### src/rtl/apb_io_router.sv
// APB upstream-to-downstream router: one upstream APB port fans out to NUM_SLAVES peripherals
// selected by address bits [15:8], with access timeout and a sticky error flag.
module apb_io_router #(
  parameter int NUM_SLAVES     = 4,
  parameter int TIMEOUT_CYCLES = 16
) (
  input  logic                    clk,
  input  logic                    n_rst,
  input  logic [15:0]             up_paddr,
  input  logic                    up_psel,
  input  logic                    up_penable,
  input  logic                    up_pwrite,
  input  logic [7:0]              up_pwdata,
  output logic [7:0]              up_prdata,
  output logic                    up_pready,
  output logic                    up_pslverr,
  output logic [2:0]              dn_paddr,
  output logic [7:0]              dn_pwdata,
  output logic                    dn_pwrite,
  output logic [NUM_SLAVES-1:0]   dn_psel,
  output logic                    dn_penable,
  input  logic [8*NUM_SLAVES-1:0] dn_prdata,
  input  logic [NUM_SLAVES-1:0]   dn_pready,
  input  logic                    err_clr,
  output logic                    err_sticky
);

  typedef enum logic [1:0] {IDLE, SETUP, ACCESS, DONE} state_e;

  localparam logic [7:0] LastCnt = 8'(TIMEOUT_CYCLES - 1);

  state_e                  state_q, state_d;
  logic [NUM_SLAVES-1:0]   sel_q, sel_d;
  logic                    pen_q, pen_d;
  logic                    rdy_q, rdy_d;
  logic                    slverr_q, slverr_d;
  logic                    sticky_q, sticky_d;
  logic                    pwrite_q, pwrite_d;
  logic [7:0]              rdata_q, rdata_d;
  logic [7:0]              pwdata_q, pwdata_d;
  logic [2:0]              paddr_q, paddr_d;
  logic [7:0]              cnt_q, cnt_d;
  logic [NUM_SLAVES-1:0]   decSel;
  logic                    selReady;
  logic [7:0]              selData;
  logic                    unused_paddrBits;

  assign unused_paddrBits = ^up_paddr[7:3];

  // An all-zero decode marks the address as unmapped.
  always_comb begin
    decSel  = '0;
    selData = '0;
    for (int i = 0; i < NUM_SLAVES; i++) begin
      if (up_paddr[15:8] == 8'(i)) decSel[i] = 1'b1;
      if (sel_q[i]) selData = selData | dn_prdata[8*i +: 8];
    end
  end

  assign selReady = |(dn_pready & sel_q);

  always_comb begin
    state_d  = state_q;
    sel_d    = sel_q;
    pen_d    = pen_q;
    rdy_d    = 1'b0;
    slverr_d = 1'b0;
    rdata_d  = 8'h00;
    cnt_d    = cnt_q;
    paddr_d  = paddr_q;
    pwdata_d = pwdata_q;
    pwrite_d = pwrite_q;
    case (state_q)
      IDLE: begin
        sel_d = '0;
        pen_d = 1'b0;
        if (up_psel && !up_penable) begin
          state_d  = SETUP;
          sel_d    = decSel;
          paddr_d  = up_paddr[2:0];
          pwdata_d = up_pwdata;
          pwrite_d = up_pwrite;
        end
      end
      SETUP: begin
        if (!up_psel) begin
          state_d = IDLE;
          sel_d   = '0;
        end else if (|sel_q) begin
          state_d = ACCESS;
          pen_d   = 1'b1;
          cnt_d   = '0;
        end else begin
          state_d  = DONE;
          rdy_d    = 1'b1;
          rdata_d  = 8'hFF;
          slverr_d = 1'b1;
        end
      end
      ACCESS: begin
        // A ready on the final allowed cycle still completes normally.
        if (!up_psel) begin
          state_d = IDLE;
          sel_d   = '0;
          pen_d   = 1'b0;
        end else if (selReady) begin
          state_d = DONE;
          sel_d   = '0;
          pen_d   = 1'b0;
          rdy_d   = 1'b1;
          rdata_d = pwrite_q ? 8'h00 : selData;
        end else if (cnt_q == LastCnt) begin
          state_d  = DONE;
          sel_d    = '0;
          pen_d    = 1'b0;
          rdy_d    = 1'b1;
          rdata_d  = 8'hFF;
          slverr_d = 1'b1;
        end else begin
          cnt_d = cnt_q + 8'd1;
        end
      end
      DONE: begin
        state_d = IDLE;
        sel_d   = '0;
        pen_d   = 1'b0;
      end
      default: state_d = IDLE;
    endcase
  end

  // Set takes priority over clear when both happen in the same cycle.
  assign sticky_d = (state_q == DONE && slverr_q) || (sticky_q && !err_clr);

  always_ff @(posedge clk or negedge n_rst) begin
    if (!n_rst) begin
      state_q  <= IDLE;
      sel_q    <= '0;
      pen_q    <= 1'b0;
      rdy_q    <= 1'b0;
      slverr_q <= 1'b0;
      sticky_q <= 1'b0;
      rdata_q  <= 8'h00;
      cnt_q    <= 8'h00;
      paddr_q  <= 3'h0;
      pwdata_q <= 8'h00;
      pwrite_q <= 1'b0;
    end else begin
      state_q  <= state_d;
      sel_q    <= sel_d;
      pen_q    <= pen_d;
      rdy_q    <= rdy_d;
      slverr_q <= slverr_d;
      sticky_q <= sticky_d;
      rdata_q  <= rdata_d;
      cnt_q    <= cnt_d;
      paddr_q  <= paddr_d;
      pwdata_q <= pwdata_d;
      pwrite_q <= pwrite_d;
    end
  end

  assign up_prdata  = rdata_q;
  assign up_pready  = rdy_q;
  assign up_pslverr = slverr_q;
  assign dn_paddr   = paddr_q;
  assign dn_pwdata  = pwdata_q;
  assign dn_pwrite  = pwrite_q;
  assign dn_psel    = sel_q;
  assign dn_penable = pen_q;
  assign err_sticky = sticky_q;

endmodule

### config.mk
export PLATFORM = asap7
export DESIGN_NAME = apb_io_router
export DESIGN_NICKNAME = d
export VERILOG_FILES = /design/src/rtl/apb_io_router.sv
export SDC_FILE = /design/constraint.sdc
export NUM_CORES = 1
export LEC_CHECK = 0
export BUFFER_PORTS_ARGS = -buffer_cell BUFx4_ASAP7_75t_R
export CAP_MARGIN = 20
export CORE_MARGIN = 1
export CORE_UTILIZATION = 45
export CORNER = WC
export CTS_CLUSTER_DIAMETER = 50
export DETAILED_ROUTE_END_ITERATION = 16
export HOLD_SLACK_MARGIN = 10.0
export PLACE_DENSITY = 0.75
export SYNTH_ARGS = -nofsm -noshare
export SYNTH_HDL_FRONTEND = slang
export SYNTH_SLANG_ARGS = --single-unit
### constraint.sdc
# times in ps, capacitances in fF
create_clock -name clk -period 954 [get_ports clk]
set_input_delay 190.8 -clock clk [delete_from_list [all_inputs] [get_ports clk]]
set_output_delay 190.8 -clock clk [all_outputs]
set_load 5 [all_outputs]
* Yosys cells after proc, flatten, opt, wreduce, memory -nomap -nowiden
Cells that the tools add are included.
Word-level totals: flip-flop bits (word level) 38, output and inout bits 28, logic and storage cells 97
Operators by class: $add $sub $neg 1, equality and inequality tests 15, mux-type cells 49, bitwise logic cells 4, reductions and logical operators 17
Operator list (count):
- two-way mux 8 bit | 15
- case mux 8 bit (2 select lines) | 2
- bitwise OR 8 bit | 3
- two-way mux 4 bit | 5
- two-way mux 1 bit | 17
- == test 8 x 2 -> 1 bit (second input constant) | 2
- case mux 4 bit (4 select lines) | 1
- != test 2 bit (second input constant) | 7
- two-way mux 2 bit | 5
- adder 8 x 1 -> 8 bit (second input constant) | 1
- == test 8 x 1 -> 1 bit (second input constant) | 1
- == test 8 x 4 -> 1 bit (second input constant) | 1
- zero test 8 bit | 1
- case mux 2 bit (4 select lines) | 1
- OR reduction 4 bit | 2
- AND reduction 2 bit | 3
- AND reduction 6 bit | 1
- AND 4 bit | 1
- == test 2 bit (second input constant) | 2
- != test 4 bit (second input constant) | 1
- case mux 1 bit (2 select lines) | 2
- logical AND 1 bit | 3
- case mux 1 bit (3 select lines) | 1
- AND reduction 3 bit | 1
- 6 further kinds | 7

* Longest topological paths before layout
Gate-level depths: netlist (run 1).
depth after elaboration 11, gate-level depth with buffers 7

* Worst setup path after synthesis (run 1)
Ideal clock, no wire load.
path kind input port to flip-flop, from input port up_psel, to register cnt_q[0], setup time 40.1 ps, arrival time 444.2 ps, data required time 913.9 ps, slack 469.7 ps, stages on the path 6, buffers on the path 1, cells stage by stage NAND2x1 OR2x4 OR4x2 BUFx6f OR2x4 OAI21x1
Between the ends: word-level cells in the longest chain between the ends 2, elaborated cells on any way between the ends 3, those cells by class eq/ne (2); reduce/logical (1)
RTL lines:
- from (decl) | RTL line 10 | input logic up_psel,
- != test 2 bit (no line)
- AND reduction 6 bit (no line) *
- to (signal assigned) | RTL line 156 | cnt_q <= cnt_d;
- to (decl) | RTL line 42 | logic [7:0] cnt_q, cnt_d;
Every way passes the cells marked *; elsewhere a longest branch is shown, timed or not. A chain may end at the register's enable or synchronous reset.

* Final worst setup path (run 1)
from register sel_q[0] (netlist: dn_psel[0]), to output port dn_psel[0]
RTL lines:
- from (decl) | RTL line 33 | logic [NUM_SLAVES-1:0] sel_q, sel_d;
- from (signal assigned) | RTL line 150 | sel_q <= sel_d;
- to (decl) | RTL line 20 | output logic [NUM_SLAVES-1:0] dn_psel,
No word-level cell between the ends.

==> metrics.cfg, run 1 <==
[worst_setup_path]
r2r_start=cnt_q[0]$_DFFE_PN0P_
start_kind=flop
endpoint=dn_psel[0]
criticalPathCategory=reg2out
crit_path_end_kind=output port
cp-startpoint=dn_psel[0]$_DFFE_PN0P_
cp.arrival_ps=316
r2r_cells=5
crit_fanout=11
r2r_end=dn_psel[2]$_DFFE_PN0P_
regToRegSetupSlack_ps=489
crit_required_ps=763

[pwr]
seqPwrFrac_pct=42.6
combPwrFrac_pct=41.9
intPower_uw=72.04
power.density_nw_per_um2=2789
power_switching_share_pct=37.34
p_leak_uw=0.4632
p_switching_uw=43.20
ir_drop_v=0.0007253
power_frac_clock_pct=15.5

[timing]
fmax_mhz=1975
hold_viol_final=0
worst_slew_pin_slew_ps=148.5
fin_crit_sh_pct=53.09
rsz0062_at_grt=no
hold_slack_ps=82.50
setup_viol_count_final=0
max-slew-margin-rel_pct=53.59
final.setup.tns_ps=0
slew_viol_final=0
fin_skew_ps=9.466
final.min_clock_period_ps=506.5

[clock_network]
cts_root_buf=BUFx2
clk_pin_slew_ps=56
cts_sinks=38
ctsResizeCount=0
cts_setup_buffers=0
clk_latency_ps=79
cts_buffer_depth=2
numCtsBuffers=5
cts_tree=done
htreeDepth=2
cts_hold_buffers=0

[layout]
drive_above_1_share_pct=40.73
nets=394
syn2layout_area_growth_pct=36.84
nFillCells=388
antenna_cells=0

[synth]
syn_inst=217
yosysWarnings=1
synthesis.area_um2=30.31
synth.distinct_cells=25
syn_area_per_cell_um2=0.1397
yosysSeqAreaShare_pct=47.52
ys_ff_latch=38

[placement]
gp_congestion=0.5582
dp_hpwl_um=532.5
port_buffers=88

[detailed_routing]
firstDrtPassIters=4
route.m3.wl_um=309
drc=0
top_layer=M5
viasPerCell=6.126
wirelength_m2_um=212
routed_wl_um=663
wl_m4_um=78
drt_iter0_drc=51
final_antenna_net_count=0
post_drt_wl_per_cell_um=1.704
vias=2383

[global_routing]
overflow=0
grt_pass1_wl_um=1019
grt_pass1_vias=2229
grt_max_degree=39
grtUsageTotal_pct=7.815

[die]
core_region_area_um2=66.05
fp.dieH_um=10.21
die_w_um=10.21
ios=94
start_util_pct=45.89
dieArea_um2=104.2
rows=30

[hold_path]
hold_path_class=reg2reg
min_from=dn_penable$_DFFE_PN0P_

[outcome]
status=finished clean

[run]
maxCapViolCount=0

==> metrics by stage <==
step / utilization, % / cell area, um2 / total power, uW / cells / setup WS [ps]
2_1_floorplan: - / 31.93 / 85.60 / 254 / 469.7
3_5_place_dp: 61.92 / 40.90 / 98.89 / 381 / 409.1
4_1_cts: 62.80 / 41.48 / 116.1 / 389 / 451.4
3_3_place_gp: 61.92 / 40.90 / 98.21 / 381 / 416.7
6_report: 62.80 / 41.48 / 115.7 / 389 / 447.5
5_1_grt: 62.80 / 41.48 / 119.9 / 389 / 431.6
==> power groups by stage <==
| stage | Combinational [uW] | Sequential, uW | Clock [uW] |
|---|---|---|---|
| finish | 48.5 | 49.3 | 17.9 |
| global route | 50.6 | 49.9 | 19.4 |
| CTS | 48.7 | 49.3 | 18.1 |
| detailed placement | 48.6 | 50.3 | 0 |
| global placement | 48.0 | 50.2 | 0 |
| floorplan | 37.5 | 48.1 | 0 |
==> worst min path at each step <==
stage	end	cells after the start
4_1_cts	dn_penable$_DFFE_PN0P_	1
5_1_grt	dn_penable$_DFFE_PN0P_	1
3_5_place_dp	dn_penable$_DFFE_PN0P_	1
3_3_place_gp	dn_penable$_DFFE_PN0P_	1
2_1_floorplan	dn_penable$_DFFE_PN0P_	1
6_report	dn_penable$_DFFE_PN0P_	1
==> critical path, stage by stage, from the launching register on <==
cell,delay [ps]
DFFASRHQNx1,103
INVx1,64
BUFx4,72
==> logic make-up (layout without fill, tap and decap cells) <==
family	after synthesis	after routing	synth area share, %
AO/OA/AOI/OAI	63	63	23.38
buffers and inverters	59	134	11.30
AND/OR/NAND/NOR	56	56	17.65
flip-flops	38	38	47.52
other	1	38	0.1443
==> Yosys cell counts <==
cell	n	share of area [%]
OR2x4	4	1.5
AND3x1	3	0.87
AO32x1	6	2.3
NAND3x1	1	0.53
OA211x2	4	1.5
BUFx3	1	0.29
AO21x1	20	5.8
BUFx6f	3	1.4
OAI21x1	9	3.5
TIEHIx1	1	0.14
NOR2x1	4	1.2
OR4x1	2	0.67
BUFx2	17	4.1
INVx1	38	5.5
NAND2x1	7	2.0
AO221x1	8	3.8
DFFASRHQNx1	38	48
AO22x1	11	4.8
OA21x2	5	1.7
AND4x1	2	0.67
NOR3x1	2	1.1
AND2x2	17	4.9
OR3x1	6	1.7
OR2x2	6	1.7
OR4x2	2	0.77
==> layout by cell type (no fill, tap or decap) <==
| master | n |
|---|---|
| BUFx4 | 88 |
| INVx1 | 38 |
| DFFASRHQNx1 | 38 |
| TIEHIx1 | 38 |
| AO21x1 | 20 |
| AND2x2 | 17 |
| AO22x1 | 11 |
| OAI21x1 | 9 |
| AO221x1 | 8 |
| NAND2x1 | 7 |
| BUFx2 | 7 |
| OR3x1 | 6 |
| AO32x1 | 6 |
| OR2x2 | 6 |
| OA21x2 | 5 |
| NOR2x1 | 4 |
| OR2x4 | 4 |
| OA211x2 | 4 |
| AND3x1 | 3 |
| AND4x1 | 2 |
| OR4x2 | 2 |
| NOR3x1 | 2 |
| OR4x1 | 2 |
| NAND3x1 | 1 |
| INVx3 | 1 |
==> state kept, by name (all words and copies together) (netlist names) <==
signal / flops
up_pslverr: 1
up_pready: 1
dn_pwrite: 1
state_q: 2
dn_pwdata: 8
up_prdata: 8
dn_penable: 1
dn_paddr: 3
dn_psel: 4
err_sticky: 1
cnt_q: 8
==> per-layer routing <==
layer  up-vias  track usage (%)
M7           -                0
M6           0                0
M5           0            3.711
M4          66            2.925
M3         163            15.22
M2        1250            16.65
M1         904                -
==> layout make-up <==
| cell class | instances | area (um2) | area share (%) |
|---|---|---|---|
| Clock buffer | 7 | 0.5103 | 1.230 |
| Sequential cell | 38 | 14.41 | 34.73 |
| Multi-Input combinational cell | 119 | 12.44 | 29.98 |
| Timing Repair Buffer | 88 | 8.981 | 21.65 |
| Tie cell | 38 | 1.662 | 4.007 |
| Clock inverter | 1 | 0.07290 | 0.1757 |
| Tap cell | 60 | 1.750 | 4.218 |
| Inverter | 38 | 1.662 | 4.007 |
Note: power is estimated with default switching activity, not from simulation.
==> run 2: changes to the inputs <==
--- a/config.mk
+++ b/config.mk
@@ -13,7 +13,7 @@
 export CTS_CLUSTER_DIAMETER = 50
 export DETAILED_ROUTE_END_ITERATION = 16
 export HOLD_SLACK_MARGIN = 10.0
-export PLACE_DENSITY = 0.75
+export PLACE_DENSITY = 0.78
 export SYNTH_ARGS = -nofsm -noshare
 export SYNTH_HDL_FRONTEND = slang
 export SYNTH_SLANG_ARGS = --single-unit
==> constraint.sdc (replaced) <==
# times in ps, capacitances in fF
create_clock -name clk -period 425 [get_ports clk]
set_input_delay 85 -clock clk [delete_from_list [all_inputs] [get_ports clk]]
set_output_delay 85 -clock clk [all_outputs]
set_load 5 [all_outputs]
==> metrics.cfg, run 2 (synthesis results as in run 1) <==
[layout]
syn2layout_area_growth_pct=41.89
fin_util_pct=65.12
layout_commonest_cell=BUFx4
layout_common_cells=88 x BUFx4, 38 x INVx1, 38 x DFFASRHQNx1, 38 x TIEHIx1, 23 x BUFx2
nets=412
antenna_cells=0
drive_above_1_share_pct=44.09

[detailed_routing]
viasPerCell=5.830
vias=2373
final_antenna_net_count=0
post_drt_wl_per_cell_um=1.580
routed_wl_um=643
firstDrtPassIters=4
drc=0
drt_iter0_drc=72

[timing]
worst_slew_pin_slew_ps=139.1
hold_viol_final=0
setup_viol_count_final=0
fmax_mhz=2455
fin_skew_ps=8.376
setup_ws_ps=17.65
slew_viol_final=0
fin_crit_sh_pct=95.85
final.setup.tns_ps=0
final.min_clock_period_ps=407.3
rsz0062_at_grt=no
max-slew-margin-rel_pct=56.54

[clock_network]
clk_pin_slew_ps=53
cts_root_buf=BUFx2
cts_setup_buffers=0
numCtsBuffers=5
cts_buffer_depth=2
clk_latency_ps=77
ctsResizeCount=0
cts_hold_buffers=0
cts_sinks=38
cts_tree=done
htreeDepth=2

[worst_setup_path]
crit_fanout=7
cp.arrival_ps=454
regToRegSetupSlack_ps=18
start_kind=flop
crit_required_ps=472
max_stage_delay_ps=128
r2r_start=state_q[1]$_DFFE_PN0P_
criticalPathCategory=reg2reg
r2r_cells=5
crit_path_end_kind=flop
endpoint=cnt_q[5]$_DFFE_PN0P_
crit_chain=OR2x4, OR4x2, BUFx3, AO21x1, OAI21x1
cp-startpoint=state_q[1]$_DFFE_PN0P_
r2r_end=cnt_q[5]$_DFFE_PN0P_
cp_slowest_cell=DFFASRHQNx1

[pwr]
power.density_nw_per_um2=6214
p_leak_uw=0.4947
ir_drop_v=0.002119
p_total_uw=267.3

[placement]
port_buffers=88
dp_hpwl_um=532.8
place_ws_ps=15.31
gp_congestion=0.5587

[run]
maxCapViolCount=0

[die]
core_region_area_um2=66.05
fp.dieH_um=10.21
rows=30
start_util_pct=45.89
die_w_um=10.21
ios=94
dieArea_um2=104.2

[global_routing]
grt_pass1_wl_um=1034
grtUsageTotal_pct=7.769
overflow=0
grt_max_degree=39
grt_pass1_vias=2349

[hold_path]
hold_path_class=in2async

[outcome]
status=finished clean

==> run 2: changes by cell type in the layout (fill, tap and decap cells not counted), sizes merged <==
cell	before	now
BUF	95	113
==> run 2: worst min path at each step <==
stage	startpoint	to	slack [ps]	cells past startpoint
after detailed placement	dn_penable$_DFFE_PN0P_	dn_penable$_DFFE_PN0P_	84	1
after global routing	n_rst	dn_pwdata[1]$_DFFE_PN0P_	19	1
after floorplan	n_rst	cnt_q[0]$_DFFE_PN0P_	57	0
after global placement	dn_penable$_DFFE_PN0P_	dn_penable$_DFFE_PN0P_	84	1
final	n_rst	dn_pwdata[1]$_DFFE_PN0P_	20	1
after CTS	n_rst	dn_pwdata[1]$_DFFE_PN0P_	24	1
==> run 2: where the power goes <==
part / switching, uW / leakage (uW) / internal, uW
logic: 62.5 / 0.405 / 61.4
clock network: 25.4 / 0.00766 / 13.8
registers: 10.9 / 0.0821 / 92.8
total: 98.8 / 0.495 / 168
==> run 2: layer usage <==
layer | track usage [%] | routed length [um] | part of all wire (%)
M4 | 2.885 | 75 | 12
M6 | 0 | 0 | 0
M7 | 0 | 0 | 0
M3 | 14.94 | 298 | 46
M2 | 16.39 | 207 | 32
M5 | 4.128 | 62 | 9.6
==> run 2: worst max-delay path: cells and delay by family, from the launching register on <==
kind	cells	cell delay (ps)
AND/OR/NAND/NOR	2	155
AO/OA/AOI/OAI	2	50
flip-flops	1	128
buffers and inverters	1	43
==> run 2: final cells by class <==
class	instances	area [um2]
Clock buffer	7	0.5103
Inverter	38	1.662
Tie cell	38	1.662
Fill cell	346	23.04
Multi-Input combinational cell	119	12.57
Timing Repair Buffer	106	10.38
Clock inverter	1	0.07290
Tap cell	60	1.750
Sequential cell	38	14.41
==> run 2: stage by stage <==
stage,instance area [um2],cells,hold slack [ps]
final,43.01,407,20.25
after global routing,43.01,407,19.46
after CTS,43.01,407,24.19
after detailed placement,42.43,399,83.71
after global placement,42.43,399,83.76
after floorplan,32.06,254,56.75
==> run 3: changes to the inputs <==
--- a/config.mk
+++ b/config.mk
@@ -7,13 +7,15 @@
 export LEC_CHECK = 0
 export BUFFER_PORTS_ARGS = -buffer_cell BUFx4_ASAP7_75t_R
 export CAP_MARGIN = 20
+export CELL_PAD_IN_SITES_DETAIL_PLACEMENT = 1
+export CELL_PAD_IN_SITES_GLOBAL_PLACEMENT = 1
 export CORE_MARGIN = 1
-export CORE_UTILIZATION = 45
+export CORE_UTILIZATION = 34
 export CORNER = WC
 export CTS_CLUSTER_DIAMETER = 50
 export DETAILED_ROUTE_END_ITERATION = 16
 export HOLD_SLACK_MARGIN = 10.0
-export PLACE_DENSITY = 0.78
+export PLACE_DENSITY_LB_ADDON = 0.1
 export SYNTH_ARGS = -nofsm -noshare
 export SYNTH_HDL_FRONTEND = slang
 export SYNTH_SLANG_ARGS = --single-unit
==> metrics.cfg, run 3 (synthesis results as in run 1) <==
[outcome]
status=finished clean

[die]
start_util_pct=35.14
rows=34
die_w_um=11.44
fp.dieH_um=11.44
core_region_area_um2=86.26
dieArea_um2=130.9
ios=94

[pwr]
power.density_nw_per_um2=6455
combPwrFrac_pct=45.2
p_switching_uw=102.2
intPower_uw=179.8
power_switching_share_pct=36.18
p_leak_uw=0.5044
seqPwrFrac_pct=36.3
power_frac_clock_pct=18.4
ir_drop_v=0.002084
p_total_uw=282.5

[global_routing]
grt_max_degree=39
overflow=0
grt_pass1_wl_um=1212
grtUsageTotal_pct=7.106
grt_pass1_vias=2467

[clock_network]
clk_pin_slew_ps=58
cts_setup_buffers=0
numCtsBuffers=5
cts_hold_buffers=0
cts_root_buf=BUFx2
cts_tree=done
cts_buffer_depth=2
htreeDepth=2
ctsResizeCount=0
cts_sinks=38
clk_latency_ps=80

[placement]
placed_cells=411
dp_hpwl_um=604.8
place_ws_ps=16.44
gp_congestion=0.5255
port_buffers=88
placed_area_um2=42.94

[detailed_routing]
post_drt_wl_per_cell_um=1.759
final_antenna_net_count=0
vias=2436
drc=0
routed_wl_um=737
wl_m4_um=40
wirelength_m2_um=261
viasPerCell=5.814
route.m3.wl_um=358
drt_iter0_drc=73
firstDrtPassIters=4

[timing]
hold_viol_final=0
worst_slew_pin_slew_ps=144.6
rsz0062_at_grt=no
setup_ws_ps=21.43
max-slew-margin-rel_pct=54.82
final.setup.tns_ps=0
slew_viol_final=0
setup_viol_count_final=0
fin_crit_sh_pct=94.96
fin_skew_ps=8.748
final.min_clock_period_ps=403.6
fmax_mhz=2478

[worst_setup_path]
criticalPathCategory=reg2reg
cp.arrival_ps=458
start_kind=flop
r2r_start=cnt_q[7]$_DFFE_PN0P_
crit_required_ps=480
regToRegSetupSlack_ps=21
r2r_cells=6
crit_path_end_kind=flop
cp-startpoint=cnt_q[7]$_DFFE_PN0P_
r2r_end=cnt_q[3]$_DFFE_PN0P_
crit_fanout=8

[layout]
nets=416
fin_cells=419
syn2layout_area_growth_pct=44.40
drive_above_1_share_pct=44.73
antenna_cells=0
postLayoutCellArea_um2=43.77
layout_common_cells=88 x BUFx4, 38 x INVx1, 38 x DFFASRHQNx1, 38 x TIEHIx1, 26 x BUFx2
layout_commonest_cell=BUFx4

[run]
maxCapViolCount=0

[hold_path]
hold_path_class=in2async

## run 3: cell types whose count changed in the layout (fill, tap and decap cells not counted), sizes merged
cell / before / now
BUF: 113 / 117
## run 3: worst max-delay path by stage
stage / to / cells after the start
floorplan: cnt_q[0]$_DFFE_PN0P_ / 7
global placement: cnt_q[1]$_DFFE_PN0P_ / 7
detailed placement: cnt_q[3]$_DFFE_PN0P_ / 7
CTS: cnt_q[3]$_DFFE_PN0P_ / 6
global route: cnt_q[7]$_DFFE_PN0P_ / 6
finish: cnt_q[3]$_DFFE_PN0P_ / 6
## run 3: metrics by stage
| stage | hold slack [ps] | utilization [%] |
|---|---|---|
| after floorplan | 56.75 | - |
| after global placement | 83.19 | 49.78 |
| after detailed placement | 83.75 | 49.78 |
| after CTS | 20.70 | 50.74 |
| after global routing | 15.70 | 50.74 |
| final | 20.40 | 50.74 |
## run 3: final cells by class
cell class / instances / area [um2]
fill: 619 / 42.49
tie: 38 / 1.662
tap: 68 / 1.983
sequential: 38 / 14.41
clock inverter: 1 / 0.08748
inverter: 38 / 1.662
clock buffer: 7 / 0.7436
multi-input combinational: 119 / 12.57
timing repair buffer: 110 / 10.66
## run 3: power by group through the flow
| stage | Sequential (uW) | Clock [uW] | Combinational, uW |
|---|---|---|---|
| after floorplan | 108 | 0 | 85.4 |
| after global placement | 105 | 0 | 127 |
| after detailed placement | 105 | 0 | 128 |
| after CTS | 103 | 53.6 | 129 |
| after global routing | 104 | 56.1 | 134 |
| final | 103 | 52.1 | 128 |
## run 3: worst max-delay path, cell delays in order, from the launching register on
cell and delay (ps):
DFFASRHQNx1 113, NAND3x1 42, NOR3x2 35, OR4x2 91, BUFx6f 42, OAI21x1 16, OA211x2 40
## run 3: layer usage
| metal | vias to the layer above | share of wire [%] | track usage (%) |
|---|---|---|---|
| M7 | - | 0 | 0 |
| M2 | 1277 | 35 | 14.32 |
| M6 | 0 | 0 | 0 |
| M5 | 0 | 10 | 4.384 |
| M4 | 81 | 5.4 | 2.044 |
| M3 | 131 | 49 | 14.20 |
| M1 | 947 | - | - |
